[config.mk]
export PLATFORM = asap7
export DESIGN_NAME = latch_bank_ctrl
export DESIGN_NICKNAME = d
export VERILOG_FILES = /design/src/rtl/latch_ctrl_pkg.sv /design/src/rtl/rr_arb2.sv /design/src/rtl/latch_bank_ctrl.sv
export SDC_FILE = /design/constraint.sdc
export NUM_CORES = 1
export LEC_CHECK = 0
export BUFFER_PORTS_ARGS = -buffer_cell BUFx2_ASAP7_75t_R
export CAP_MARGIN = 5
export CORE_ASPECT_RATIO = 0.7
export CORE_UTILIZATION = 55
export CORNER = BC
export CTS_CLUSTER_SIZE = 14
export DETAILED_ROUTE_END_ITERATION = 8
export GPL_TIMING_DRIVEN = 0
export PLACE_DENSITY = 0.82
export REMOVE_ABC_BUFFERS = 1
export SLEW_MARGIN = 40
export SYNTH_ARGS = -nofsm -noshare
export SYNTH_HDL_FRONTEND = slang
export SYNTH_SLANG_ARGS = --single-unit
[constraint.sdc]
# times in ps, capacitances in fF
create_clock -name clk -period 270 [get_ports clk]
set_input_delay 54 -clock clk [delete_from_list [all_inputs] [get_ports clk]]
set_output_delay 54 -clock clk [all_outputs]
set_load 3 [all_outputs]
[src/rtl/latch_ctrl_pkg.sv]
// latch_ctrl_pkg: shared state encoding and constants for the latch bank write sequencer
package latch_ctrl_pkg;
  typedef enum logic [2:0] {IDLE, SETUP, PULSE, HOLD, CHECK, ACK, ERR_ACK} state_e;
  localparam logic SET = 1'b1;
  localparam logic RST = 1'b0;
  localparam int CHECK_CYC = 3;
endpackage

[src/rtl/rr_arb2.sv]
// rr_arb2: two-requester round-robin arbiter; pointer favours the requester not granted last
module rr_arb2 (
  input  logic       clk,
  input  logic       rst,
  input  logic       en_i,
  input  logic [1:0] req_i,
  output logic [1:0] gnt_o
);
  logic ptr_q, ptr_d;
  assign gnt_o[0] = en_i & req_i[0] & (~ptr_q | ~req_i[1]);
  assign gnt_o[1] = en_i & req_i[1] & (ptr_q | ~req_i[0]);
  assign ptr_d = (|gnt_o) ? gnt_o[0] : ptr_q;
  // pointer moves to the other requester after every grant
  always_ff @(posedge clk) ptr_q <= rst ? 1'b0 : ptr_d;
endmodule

[src/rtl/latch_bank_ctrl.sv]
// latch_bank_ctrl: arbitrates two requesters and sequences safe set/reset writes into a latch bank
module latch_bank_ctrl import latch_ctrl_pkg::*; #(
  parameter int N  = 8,
  parameter int AW = 3,
  parameter int PW = 2,
  parameter int HC = 1
) (
  input  logic          clk,
  input  logic          rst,
  input  logic          req0,
  input  logic [AW-1:0] addr0,
  input  logic          val0,
  output logic          ack0,
  output logic          err0,
  input  logic          req1,
  input  logic [AW-1:0] addr1,
  input  logic          val1,
  output logic          ack1,
  output logic          err1,
  output logic          busy,
  output logic [N-1:0]  en,
  output logic [N-1:0]  s,
  output logic [N-1:0]  r,
  input  logic [N-1:0]  q,
  input  logic [N-1:0]  qb
);
  localparam int CW = 8;
  state_e        state_q, state_d;
  logic [CW-1:0] cnt_q, cnt_d;
  logic [AW-1:0] a_q, a_sel;
  logic          v_q, v_sel, g_q, err_q, err_d, drive, ack_st;
  logic [1:0]    gnt;
  logic [N-1:0]  q_s1_q, q_s2_q, qb_s1_q, qb_s2_q, oh;

  rr_arb2 u_arb (
    .clk   (clk),
    .rst   (rst),
    .en_i  (state_q == IDLE),
    .req_i ({req1 & ~ack1, req0 & ~ack0}),
    .gnt_o (gnt)
  );

  assign a_sel = gnt[1] ? addr1 : addr0;
  assign v_sel = gnt[1] ? val1 : val0;
  assign err_d = (q_s2_q[a_q] != v_q) || (q_s2_q[a_q] == qb_s2_q[a_q]);

  // next state; the cycle counter restarts on every state change
  always_comb begin
    state_d = state_q;
    case (state_q)
      IDLE:    if (|gnt) state_d = (32'(a_sel) >= N) ? ERR_ACK : SETUP;
      SETUP:   state_d = PULSE;
      PULSE:   if (cnt_q == CW'(PW - 1)) state_d = HOLD;
      HOLD:    if (cnt_q == CW'(HC - 1)) state_d = CHECK;
      CHECK:   if (cnt_q == CW'(CHECK_CYC - 1)) state_d = ACK;
      default: state_d = IDLE;
    endcase
    cnt_d = (state_d != state_q) ? '0 : cnt_q + 1'b1;
  end

  // state, captured request and readback verdict taken on the last CHECK cycle
  always_ff @(posedge clk) begin
    if (rst) begin
      state_q <= IDLE;
      cnt_q   <= '0;
      a_q     <= '0;
      v_q     <= 1'b0;
      g_q     <= 1'b0;
      err_q   <= 1'b0;
    end else begin
      state_q <= state_d;
      cnt_q   <= cnt_d;
      if (|gnt) begin
        a_q <= a_sel;
        v_q <= v_sel;
        g_q <= gnt[1];
      end
      if (state_q == CHECK && state_d == ACK) err_q <= err_d;
    end
  end

  // two-flop synchroniser for the unclocked latch outputs
  always_ff @(posedge clk)
    {q_s2_q, q_s1_q, qb_s2_q, qb_s1_q} <= rst ? '0 : {q_s1_q, q, qb_s1_q, qb};

  assign oh     = {{(N-1){1'b0}}, 1'b1} << a_q;
  assign drive  = state_q inside {SETUP, PULSE, HOLD};
  assign en     = (state_q == PULSE) ? oh : '0;
  assign s      = (drive && v_q == SET) ? oh : '0;
  assign r      = (drive && v_q == RST) ? oh : '0;
  assign ack_st = state_q inside {ACK, ERR_ACK};
  assign ack0   = ack_st & ~g_q;
  assign ack1   = ack_st & g_q;
  assign err0   = ack0 & ((state_q == ERR_ACK) | err_q);
  assign err1   = ack1 & ((state_q == ERR_ACK) | err_q);
  assign busy   = state_q != IDLE;
endmodule

Word level (Yosys, flattened, before mapping)
Cells that the tools add are included.
{"block": "totals", "ff_bits": 50, "in_bits": 28, "output_inout_bits": 29, "word_cells": 71}
{"block": "op_classes", "add_sub_neg": 1, "n_lt_le_gt_ge": 1, "eq_ne": 12, "n_shift": 1, "muxes": 14, "bitwise_logic": 20, "reduce_logical": 11}
{"operator": "two-way mux 8 bit", "n": 3}
{"operator": "two-way mux 3 bit", "n": 5}
{"operator": "case mux 3 bit (5 select lines)", "n": 1}
{"operator": "equality test 3 bit, second input constant", "n": 4}
{"operator": "bitwise AND 1 bit", "n": 10}
{"operator": "adder 8 x 1 -> 8 bit, second input constant", "n": 1}
{"operator": "equality test 8 x 1 -> 1 bit, second input constant", "n": 1}
{"operator": "equality test 8 x 2 -> 1 bit, second input constant", "n": 1}
{"operator": "zero test 8 bit", "n": 1}
{"operator": "<< shifter 1 x 3 -> 8 bit, first input constant", "n": 1}
{"operator": "inverter 1 bit", "n": 7}
{"operator": "binary-select mux 1 bit (select 3 bit)", "n": 2}
{"operator": "equality test 3 x 2 -> 1 bit, second input constant", "n": 2}
{"operator": "nonzero test 3 bit", "n": 2}
{"operator": "less-than comparator 3 x 4 -> 1 bit, second input constant", "n": 1}
{"operator": "OR reduction 2 bit", "n": 2}
{"operator": "equality test 3 x 1 -> 1 bit, second input constant", "n": 1}
{"operator": "logical AND 1 bit", "n": 3}
{"operator": "zero test 3 bit", "n": 1}
{"operator": "two-way mux 1 bit", "n": 3}
{"operator": "inequality test 3 bit", "n": 1}
{"operator": "bitwise OR 1 bit", "n": 3}
{"operator": "nonzero test 2 bit", "n": 1}
{"operator": "equality test 1 bit", "n": 1}
{"operator": "2 further kinds", "n": 2}

Logic depth before layout (Yosys ltp)
Gate-level depths: netlist of the first run.
{"block": "depth", "word_depth": 13, "depth_mapped": 7, "ltp_nobuf": 6}

Modules after synthesis
A second synthesis of the first run with hierarchy kept.
{"block": "hier_totals", "cells_unflattened": 247, "area_unflattened_um2": 32.528}
{"module": "latch_bank_ctrl", "n_inst": 1, "cells_per_inst": 238, "area_per_inst_um2": 31.551, "seq_area_each_um2": 14.288}
{"module": "rr_arb2", "n_inst": 1, "cells_per_inst": 9, "area_per_inst_um2": 0.977, "seq_area_each_um2": 0.292}

Least setup slack after synthesis of the first run
No wires, ideal clock.
{"block": "synth_timing", "path_kind": "register to register", "start": "register cnt_q[1]", "end": "register cnt_q[7]", "setup_ps": 15.0, "arrival_time_ps": 181.7, "required_time_ps": 255.0, "slack_ps": 73.3, "stages_incl_launch_ff": 8, "n_path_buf": 1, "synth_period_minus_slack_ps": 196.7, "path_cell_list": "DFFHQNx1 > BUFx6f > OR3x2 > OR2x2 > OR3x1 > OR2x2 > XOR2x2 > AND2x4"}
{"block": "synth_via", "elab_chain_len": 5, "word_cells_on_any_way": 10, "cone_classes": "add/sub (1); eq/ne (3); mux (4); reduce/logical (2)"}
{"element": "from (decl)", "line_no": "latch_bank_ctrl.sv:29", "text": "logic [CW-1:0] cnt_q, cnt_d;"}
{"element": "from (signal assigned)", "line_no": "latch_bank_ctrl.sv:72", "text": "cnt_q <= cnt_d;"}
{"element": "equality test 8 x 2 -> 1 bit, or another cell as far along", "line_no": "latch_bank_ctrl.sv:55", "text": "CHECK: if (cnt_q == CW'(CHECK_CYC - 1)) state_d = ACK;"}
{"element": "two-way mux 3 bit, on equally long branches", "line_no": "latch_bank_ctrl.sv:55, latch_bank_ctrl.sv:53, latch_bank_ctrl.sv:54"}
{"element": "case mux 3 bit (5 select lines)", "line_no": "latch_bank_ctrl.sv:50", "text": "case (state_q)"}
{"element": "inequality test 3 bit", "line_no": "latch_bank_ctrl.sv:58", "text": "cnt_d = (state_d != state_q) ? '0 : cnt_q + 1'b1;"}
{"element": "OR reduction 2 bit (no source line)"}
Several ways; a longest one is shown, not always the timed one.
A chain may end at the register's enable or synchronous reset.

Worst setup path after layout of the first run
{"block": "layout_timing", "start": "register state_q[2]", "end": "output s[0]"}
{"block": "layout_via", "elab_chain_len": 4, "word_cells_on_any_way": 6, "cone_classes": "eq/ne (3); mux (1); reduce/logical (2)"}
{"element": "from (decl)", "line_no": "latch_bank_ctrl.sv:28", "text": "state_e state_q, state_d;"}
{"element": "from (signal assigned)", "line_no": "latch_bank_ctrl.sv:71", "text": "state_q <= state_d;"}
{"element": "equality test 3 x 1 -> 1 bit / equality test 3 x 2 -> 1 bit (equally long branches)", "line_no": "latch_bank_ctrl.sv:87", "text": "assign drive = state_q inside {SETUP, PULSE, HOLD};"}
{"element": "nonzero test 3 bit *", "line_no": "latch_bank_ctrl.sv:87"}
{"element": "logical AND 1 bit *", "line_no": "latch_bank_ctrl.sv:89", "text": "assign s = (drive && v_q == SET) ? oh : '0;"}
{"element": "two-way mux 8 bit *", "line_no": "latch_bank_ctrl.sv:89"}
{"element": "to (decl)", "line_no": "latch_bank_ctrl.sv:22", "text": "output logic [N-1:0] s,"}
Every way passes the cells marked *; elsewhere a longest branch is shown, timed or not.

==> flow_metrics.env, run 1 <==
export IMPL_n_antenna_cell=0
export IMPL_power_leakage_uw=0.0243
export IMPL_worst_hold_slack_ps=18.1
export IMPL_clk_pin_slew_ps=38
export IMPL_grt_max_degree=24
export IMPL_drive_gt1_share_pct=42.3
export IMPL_die_area_um2=95.4
export IMPL_fin_tns_setup_ps=0
export IMPL_fmax_mhz=3830
export IMPL_crit_end="s[0]"
export IMPL_synth_xor_area_share_pct=1.46
export IMPL_status="finished clean"
export IMPL_finalSetupViolations=0
export IMPL_min_period_over_period_pct=96.7
export IMPL_arrival_ps=207
export IMPL_path_depth=4
export IMPL_synth_simple_area_share_pct=35.8
export IMPL_grt_usage_pct=7.66
export IMPL_fp_dieW_um=11.3
export IMPL_clock_latency_ps=44
export IMPL_required_ps=216
export IMPL_peakVddDrop_mv=6.83
export IMPL_timing_rr_end="cnt_q[7]"
export IMPL_grt_ovfl_total=0
export IMPL_r2r_start="cnt_q[0]"
export IMPL_yosysSeqAreaShare_pct=44.2
export IMPL_place_area_um2=37.2
export IMPL_cp_startpoint="state_q[2]"
export IMPL_cp_buffers_inverters=1
export IMPL_synthTopCellsByArea="DFFHQNx1, AND3x1, AND2x2"
export IMPL_crit_chain="NAND2x1 > NOR2x1 > AND4x1 > BUFx2"
export IMPL_cts_root_buf="BUFx2"
export IMPL_initial_utilization_pct=57.8
export IMPL_yosysTopAreaCellShare_pct=44.2
export IMPL_synth_seq_cells=50
export IMPL_io_pins=57
export IMPL_routed_wl_um=580
export IMPL_syn_to_final_growth_pct=17.9
export IMPL_critical_path_top_delay_family="simple AND/OR/NAND/NOR gates"
export IMPL_vias=2319
export IMPL_place_ws_ps=36.0
export IMPL_cts_tree="done"
export IMPL_grt_first_pass_wirelength_um=935
export IMPL_synth_comb_area_leader="simple AND/OR/NAND/NOR gates"
export IMPL_yosys_most_used_dff="DFFHQNx1"
export IMPL_wl_per_cell_um=1.63
export IMPL_crit_path_max_incr_delay_ps=69
export IMPL_clk_path_buf_depth=2
export IMPL_core_area_um2=57.0
export IMPL_rsz0062_at_grt="false"
export IMPL_drv_cap=0
export IMPL_ys_warn_count=1
export IMPL_fin_area_um2=38.8
export IMPL_synthAdderAreaFrac_pct=0
export IMPL_synth_compound_area_share_pct=11.3
export IMPL_ant_nets=0
export IMPL_max_slew_margin_pct=66.1
export IMPL_slowest_stage="DFFHQNx1"
export IMPL_cp_end_kind="primary output"
export IMPL_finClkSkew_ps=4.99
export IMPL_dpl_hpwl_um=439
export IMPL_critPathKind="register to primary output"
export IMPL_cp_max_fo=11
export IMPL_die_h_um=8.48
export IMPL_regToRegSetupSlack_ps=54
export IMPL_final_max_slew_violation_count=0
export IMPL_port_buffers=56
export IMPL_power_density_mw_per_mm2=16700
export IMPL_hold_viol=0
export IMPL_r2r_cells=6
export IMPL_hp_class="input pin to register"
export IMPL_h_tree_depth=2
export IMPL_clock_sinks=50
export IMPL_synth_cell_types=33
export IMPL_viasPerCell=6.51
export IMPL_tightest_slew_ps=108
export IMPL_netlist_area_um2=33.0
export IMPL_cts_buffers=5
export IMPL_drt_pre_antenna_iters=4
export IMPL_grt_pass1_vias=2169
export IMPL_place_congestion=0.527
export IMPL_syn_area_per_cell_um2=0.130
export IMPL_drt_iter0_drc=54
export IMPL_setup_ws_ps=8.83
export IMPL_num_nets_final=337
export IMPL_synth_top_area_cell="DFFHQNx1"
export IMPL_start_kind="register"
export IMPL_synthArstFlopShare_pct=0
export IMPL_rows=23
export IMPL_drc=0
export IMPL_min_period_ps=261
export IMPL_netlist_instances=253
-- metrics by stage --
| step | std cells | total power (µW) | utilization, % |
|---|---|---|---|
| final | 356 | 649 | 68.1 |
| after global routing | 356 | 667 | 68.1 |
| after CTS | 351 | 642 | 67.3 |
| after detailed placement | 343 | 509 | 65.2 |
| after global placement | 343 | 506 | 65.2 |
| after floorplan | 241 | 471 | - |
-- registers in the layout, indices dropped and copies added, names as in the netlist --
name         flops
cnt_q            8
q_s1_q           8
q_s2_q           8
qb_s1_q          8
qb_s2_q          8
a_q              3
state_q          3
err_q            1
g_q              1
u_arb.ptr_q      1
v_q              1
-- worst min-delay path by stage --
| stage | start | end | slack (ps) | cells after the start |
|---|---|---|---|---|
| after floorplan | q_s1_q[0] | q_s2_q[0] | 32 | 1 |
| after global placement | q_s1_q[1] | q_s2_q[1] | 33 | 1 |
| after detailed placement | q_s1_q[6] | q_s2_q[6] | 33 | 1 |
| after CTS | q[0] | q_s1_q[0] | 17 | 2 |
| after global routing | q[1] | q_s1_q[1] | 15 | 2 |
| final | q[1] | q_s1_q[1] | 18 | 2 |
-- placed cells by master (no fill, tap or decap) --
cell type and count:
BUFx4f 1, AND4x1 5, NOR2x1 18, DFFHQNx1 46, INVx2 2, AOI211x1 1, AND3x4 1, AO21x1 7
XOR2x2 2, OR4x1 1, INVx5 1, CKINVDCx5p33 2, OR2x2 3, OR5x1 1, OR3x2 1, AOI21x1 4
OAI21x1 5, NAND2x1 17, INVx4 1, AND2x4 1, AND4x2 1, BUFx3 4, AND5x1 1, OR3x1 12
AO221x1 2, OA211x2 10, BUFx2 61, INVx1 23, XNOR2x2 1, NAND3x1 1, DFFHQNx2 4, AO32x1 1
NOR3x1 1, OA21x2 3, AND2x2 32, AND3x1 33
-- cells by family (layout without fill, tap and decap cells) --
logic type / Yosys count / after routing
AND/OR/NAND/NOR: 129 / 129
flip-flops: 50 / 50
buffers and inverters: 38 / 95
AO/OA/AOI/OAI: 33 / 33
XOR/XNOR: 3 / 3
-- per-layer routing --
metal  global-route usage, %  vias up  wire, µm
M1                         -      951         -
M2                      17.5     1189       226
M3                      14.1      151       256
M4                      3.12       28        77
M5                      2.78        0        19
M6                         0        0         0
M7                         0        -         0
-- what timing repair did --
| item | CTS | global route |
|---|---|---|
| pin swaps | 0 | 0 |
| setup buffers | 0 | 5 |
| endpoints found under the setup margin | 19 | 19 |
| hold endpoints to repair | 0 | 0 |
| hold buffers | 0 | 0 |
| gates resized for setup | 3 | 2 |
-- cells in the mapped netlist (2+ instances only) --
master    count
BUFx2         7
AO21x1        7
AND2x2       32
NAND2x1      17
OR2x2         3
DFFHQNx1     50
BUFx6f        4
OR3x1        12
XOR2x2        2
OA211x2      10
NOR2x1       18
OAI21x1       5
AO221x1       2
AND4x1        5
INVx1        24
OA21x2        3
AOI21x1       4
AND3x1       33
-- final cells by class --
class                           instances  area (µm²)
Inverter                               26        1.21
Clock inverter                          3       0.744
Clock buffer                            5       0.365
Sequential cell                        50        14.6
Timing Repair Buffer                   61        4.55
Tap cell                               46        1.34
Fill cell                             318        18.2
Multi-Input combinational cell        165        16.0
-- where the power goes --
| part | leakage, µW | internal, µW | total, µW | switching, µW |
|---|---|---|---|---|
| clock | 0.000487 | 37.7 | 141 | 103 |
| combinational | 0.0156 | 85.9 | 180 | 93.8 |
| sequential | 0.00825 | 301 | 329 | 27.2 |
(Power assumes the default switching activity.)
==> run 2, diff against run 1 <==
Settings changed: CELL_PAD_IN_SITES_DETAIL_PLACEMENT set to 1, CELL_PAD_IN_SITES_GLOBAL_PLACEMENT set to 2, CORE_UTILIZATION 55 to 35, PLACE_DENSITY 0.82 to not set, PLACE_DENSITY_LB_ADDON set to 0.1.
==> flow_metrics.env, run 2 (synthesis results as in run 1) <==
export IMPL_status="finished clean"
export IMPL_power_leakage_uw=0.0241
export IMPL_grt_usage_pct=5.86
export IMPL_arrival_ps=208
export IMPL_fin_tns_setup_ps=0
export IMPL_rows=29
export IMPL_cp_max_fo=21
export IMPL_multi_input_area_um2=16.1
export IMPL_grt_ovfl_total=0
export IMPL_nFillCells=585
export IMPL_die_h_um=10.1
export IMPL_fp_dieW_um=13.6
export IMPL_layout_common_cells="BUFx2, DFFHQNx1, AND3x1, AND2x2, INVx1"
export IMPL_critPathKind="register to primary output"
export IMPL_power_frac_clock_pct=24.3
export IMPL_drive_gt1_share_pct=42.2
export IMPL_ant_nets=0
export IMPL_syn_to_final_growth_pct=18.5
export IMPL_rsz0062_at_grt="false"
export IMPL_grt_use_m4_pct=2.36
export IMPL_power_frac_comb_pct=25.8
export IMPL_min_period_over_period_pct=97.0
export IMPL_tightest_slew_ps=111
export IMPL_core_area_um2=90.5
export IMPL_cts_root_buf="BUFx4"
export IMPL_globalRoutem2Util_pct=15.3
export IMPL_min_period_ps=262
export IMPL_final_common_cell="BUFx2"
export IMPL_r2r_cells=6
export IMPL_initial_utilization_pct=36.4
export IMPL_cts_tree="done"
export IMPL_drt_pre_antenna_iters=3
export IMPL_viasPerCell=6.12
export IMPL_port_buffers=56
export IMPL_place_ws_ps=32.5
export IMPL_h_tree_depth=2
export IMPL_grt_first_pass_wirelength_um=1010
export IMPL_cts_buffers=5
export IMPL_cp_end_kind="primary output"
export IMPL_p_seq_share_pct=49.9
export IMPL_max_slew_margin_pct=65.5
export IMPL_p_int_uw=438
export IMPL_drc=0
export IMPL_busiest_layer="M2"
export IMPL_dpl_hpwl_um=476
export IMPL_io_pins=57
export IMPL_switching_share_pct=34.1
export IMPL_die_area_um2=138
export IMPL_min_path_cells=2
export IMPL_place_congestion=0.516
export IMPL_grt_use_m3_pct=9.36
export IMPL_drv_cap=0
export IMPL_ctsHoldBuffers=0
export IMPL_peakVddDrop_mv=3.76
export IMPL_routed_wl_um=631
export IMPL_fmax_mhz=3820
export IMPL_final_max_slew_violation_count=0
export IMPL_finalSetupViolations=0
export IMPL_hold_viol=0
export IMPL_clock_sinks=50
export IMPL_wl_per_cell_um=1.73
export IMPL_hp_class="input pin to register"
export IMPL_grt_pass1_vias=2141
export IMPL_clk_path_buf_depth=2
export IMPL_num_nets_final=333
export IMPL_required_ps=216
export IMPL_clk_pin_slew_ps=24
export IMPL_grt_max_degree=24
export IMPL_clock_latency_ps=45
export IMPL_setup_ws_ps=8.10
export IMPL_start_kind="register"
export IMPL_worst_hold_slack_ps=17.5
export IMPL_drt_iter0_drc=43
export IMPL_vias=2229
export IMPL_n_antenna_cell=0
export IMPL_p_sw_uw=227
export IMPL_finClkSkew_ps=3.23
export IMPL_regArea_um2=14.7
export IMPL_power_density_mw_per_mm2=17000
export IMPL_utilization_pct=43.1
[run 2: cell types whose count changed in the layout (fill, tap and decap cells not counted), sizes merged]
cell | previous run | this run
BUF | 66 | 62
[run 2: cell type report]
cell class	instances	share of cell area, %
Timing Repair Buffer	57	10.7
Inverter	26	3.10
Tap cell	58	4.33
Multi-Input combinational cell	165	41.1
Clock inverter	3	1.91
Sequential cell	50	37.5
Clock buffer	5	1.31
[run 2: critical path: stages (launching register included)]
cell      delay, ps
DFFHQNx2         72
INVx1            31
AND2x2           24
AND3x1           18
BUFx2            17
[run 2: power groups by stage]
stage	sequential, µW	combinational (µW)	clock, µW
final	332	171	161
after global routing	334	180	172
after CTS	331	172	165
after detailed placement	343	169	0
after global placement	343	168	0
after floorplan	338	133	0
[run 2: routing by layer]
layer  vias to the layer above  routed length [µm]
M5                           0                  20
M2                        1151                 323
M6                           0                   0
M4                          27                  52
M3                         108                 235
M7                           -                   0
M1                         943                   -
[run 2: repair_timing]
action                                  in CTS  in global routing
pin swaps                                    0                  0
endpoints found under the setup margin      21                  8
setup buffers                                1                  0
gates resized for setup                      4                  3
[run 2: through the flow]
step / power, µW / cell area, µm² / cells
final: 665 / 39.0 / 364
after global routing: 687 / 39.0 / 364
after CTS: 668 / 38.9 / 364
after detailed placement: 512 / 37.5 / 355
after global placement: 511 / 37.5 / 355
after floorplan: 471 / 31.8 / 241
[run 2: path summary, 6_finish.rpt]
check | slack, ps | endpoint | start
max | 8 | en[2] | a_q[1]
min | 17 | q_s1_q[6] | q[6]
max reg2reg | 60 | cnt_q[7] | cnt_q[0]
min reg2reg | 32 | q_s2_q[3] | q_s1_q[3]
==> run 3, diff against run 2 <==
==> constraint.sdc (replaced) <==
# times in ps, capacitances in fF
create_clock -name clk -period 270 [get_ports clk]
set_input_delay 54 -clock clk [delete_from_list [all_inputs] [get_ports clk]]
set_output_delay 54 -clock clk [all_outputs]
set_load 1 [all_outputs]
==> flow_metrics.env, run 3 (synthesis results as in run 1) <==
export IMPL_layout_common_cells="BUFx2, DFFHQNx1, AND3x1, AND2x2, INVx1"
export IMPL_min_path_cells=2
export IMPL_nFillCells=586
export IMPL_cts_root_buf="BUFx4"
export IMPL_final_common_cell="BUFx2"
export IMPL_tightest_slew_ps=111
export IMPL_grt_pass1_vias=2125
export IMPL_critPathKind="register to primary output"
export IMPL_rows=29
export IMPL_die_area_um2=138
export IMPL_max_slew_margin_pct=65.4
export IMPL_final_max_slew_violation_count=0
export IMPL_clock_sinks=50
export IMPL_grt_use_m4_pct=2.36
export IMPL_dpl_hpwl_um=476
export IMPL_grt_use_m3_pct=9.24
export IMPL_globalRoutem2Util_pct=15.3
export IMPL_die_h_um=10.1
export IMPL_clk_pin_slew_ps=24
export IMPL_viasPerCell=6.14
export IMPL_peakVddDrop_mv=3.70
export IMPL_status="finished clean"
export IMPL_min_period_ps=262
export IMPL_grt_max_degree=24
export IMPL_required_ps=216
export IMPL_routed_wl_um=630
export IMPL_fin_tns_setup_ps=0
export IMPL_io_pins=57
export IMPL_hold_viol=0
export IMPL_num_nets_final=334
export IMPL_place_congestion=0.516
export IMPL_initial_utilization_pct=36.4
export IMPL_power_density_mw_per_mm2=16900
export IMPL_busiest_layer="M2"
export IMPL_vias=2240
export IMPL_ant_nets=0
export IMPL_syn_to_final_growth_pct=18.5
export IMPL_drt_iter0_drc=29
export IMPL_worstHoldStart="q[6]"
export IMPL_min_period_over_period_pct=97.1
export IMPL_drive_gt1_share_pct=41.7
export IMPL_cts_buffers=5
export IMPL_fp_dieW_um=13.6
export IMPL_h_tree_depth=2
export IMPL_fmax_mhz=3810
export IMPL_clk_path_buf_depth=2
export IMPL_drv_cap=0
export IMPL_timing_rr_end="err_q"
export IMPL_regToRegSetupSlack_ps=60
export IMPL_cts_tree="done"
export IMPL_cp_max_fo=8
export IMPL_hp_class="input pin to register"
export IMPL_grt_usage_pct=5.82
export IMPL_power_leakage_uw=0.0241
export IMPL_wl_per_cell_um=1.73
export IMPL_drt_pre_antenna_iters=2
export IMPL_finClkSkew_ps=3.39
export IMPL_rsz0062_at_grt="false"
export IMPL_port_buffers=56
export IMPL_grt_ovfl_total=0
export IMPL_grt_first_pass_wirelength_um=1000
export IMPL_finalSetupViolations=0
export IMPL_arrival_ps=208
export IMPL_p_total_uw=658
export IMPL_r2r_start="a_q[1]"
export IMPL_worstHoldEndpoint="q_s1_q[6]"
export IMPL_n_antenna_cell=0
export IMPL_drc=0
export IMPL_ctsHoldBuffers=0
export IMPL_r2r_cells=5
export IMPL_cp_end_kind="primary output"
export IMPL_start_kind="register"
export IMPL_core_area_um2=90.5
export IMPL_clock_latency_ps=45
## run 3: per-stage QoR
stage | hold slack [ps] | worst slack [ps] | utilization (%) | area (µm²) | instances
final | 17.5 | 7.71 | 43.2 | 39.0 | 365
after global routing | 15.0 | 1.28 | 43.2 | 39.0 | 365
after CTS | 17.0 | 1.47 | 42.9 | 38.8 | 363
after detailed placement | 33.1 | 32.5 | 41.5 | 37.5 | 355
after global placement | 33.2 | 33.2 | 41.5 | 37.5 | 355
after floorplan | 32.4 | 55.5 | - | 31.8 | 241
## run 3: timing repair
action	CTS	global route
gates resized for setup	3	2
pin swaps	0	0
gates cloned	0	0
setup endpoints to repair	18	13
hold endpoints to repair	0	0
setup buffers	0	2
## run 3: area by class of cell
type                            count  area (µm²)  share of cell area (%)
Tap cell                           58        1.69                    4.33
Inverter                           26        1.21                    3.10
Multi-Input combinational cell    165        16.0                    41.0
Clock buffer                        5       0.510                    1.31
Clock inverter                      3       0.744                    1.90
Sequential cell                    50        14.6                    37.5
Timing Repair Buffer               58        4.26                    10.9
## run 3: worst max-delay path by stage
| stage | start | endpoint | slack (ps) | cells after the start |
|---|---|---|---|---|
| after floorplan | a_q[1] | err_q | 56 | 5 |
| after global placement | rst | a_q[2] | 33 | 3 |
| after detailed placement | a_q[1] | err_q | 33 | 5 |
| after CTS | state_q[0] | s[0] | 1 | 5 |
| after global routing | state_q[1] | s[0] | 1 | 5 |
| final | state_q[1] | s[0] | 8 | 5 |
## run 3: report_power, final
group	switching, µW	internal, µW	leakage [µW]	total, µW
Combinational	82.5	82.2	0.0152	165
Sequential	31.7	301	0.00825	332
Clock	105	55.6	0.000650	161
Total	220	438	0.0241	658
## run 3: critical path, cell delays in order, from the launching register on
cell and delay [ps]:
DFFHQNx2 58, NAND2x1 22, NAND2x1 14, NOR2x1 27, AND4x1 25, BUFx2 14
## run 3: per-layer routing
metal,routed length (µm),vias to the layer above
M1,-,945
M2,320,1157
M3,234,109
M4,54,29
M5,20,0
M6,0,0
M7,0,-
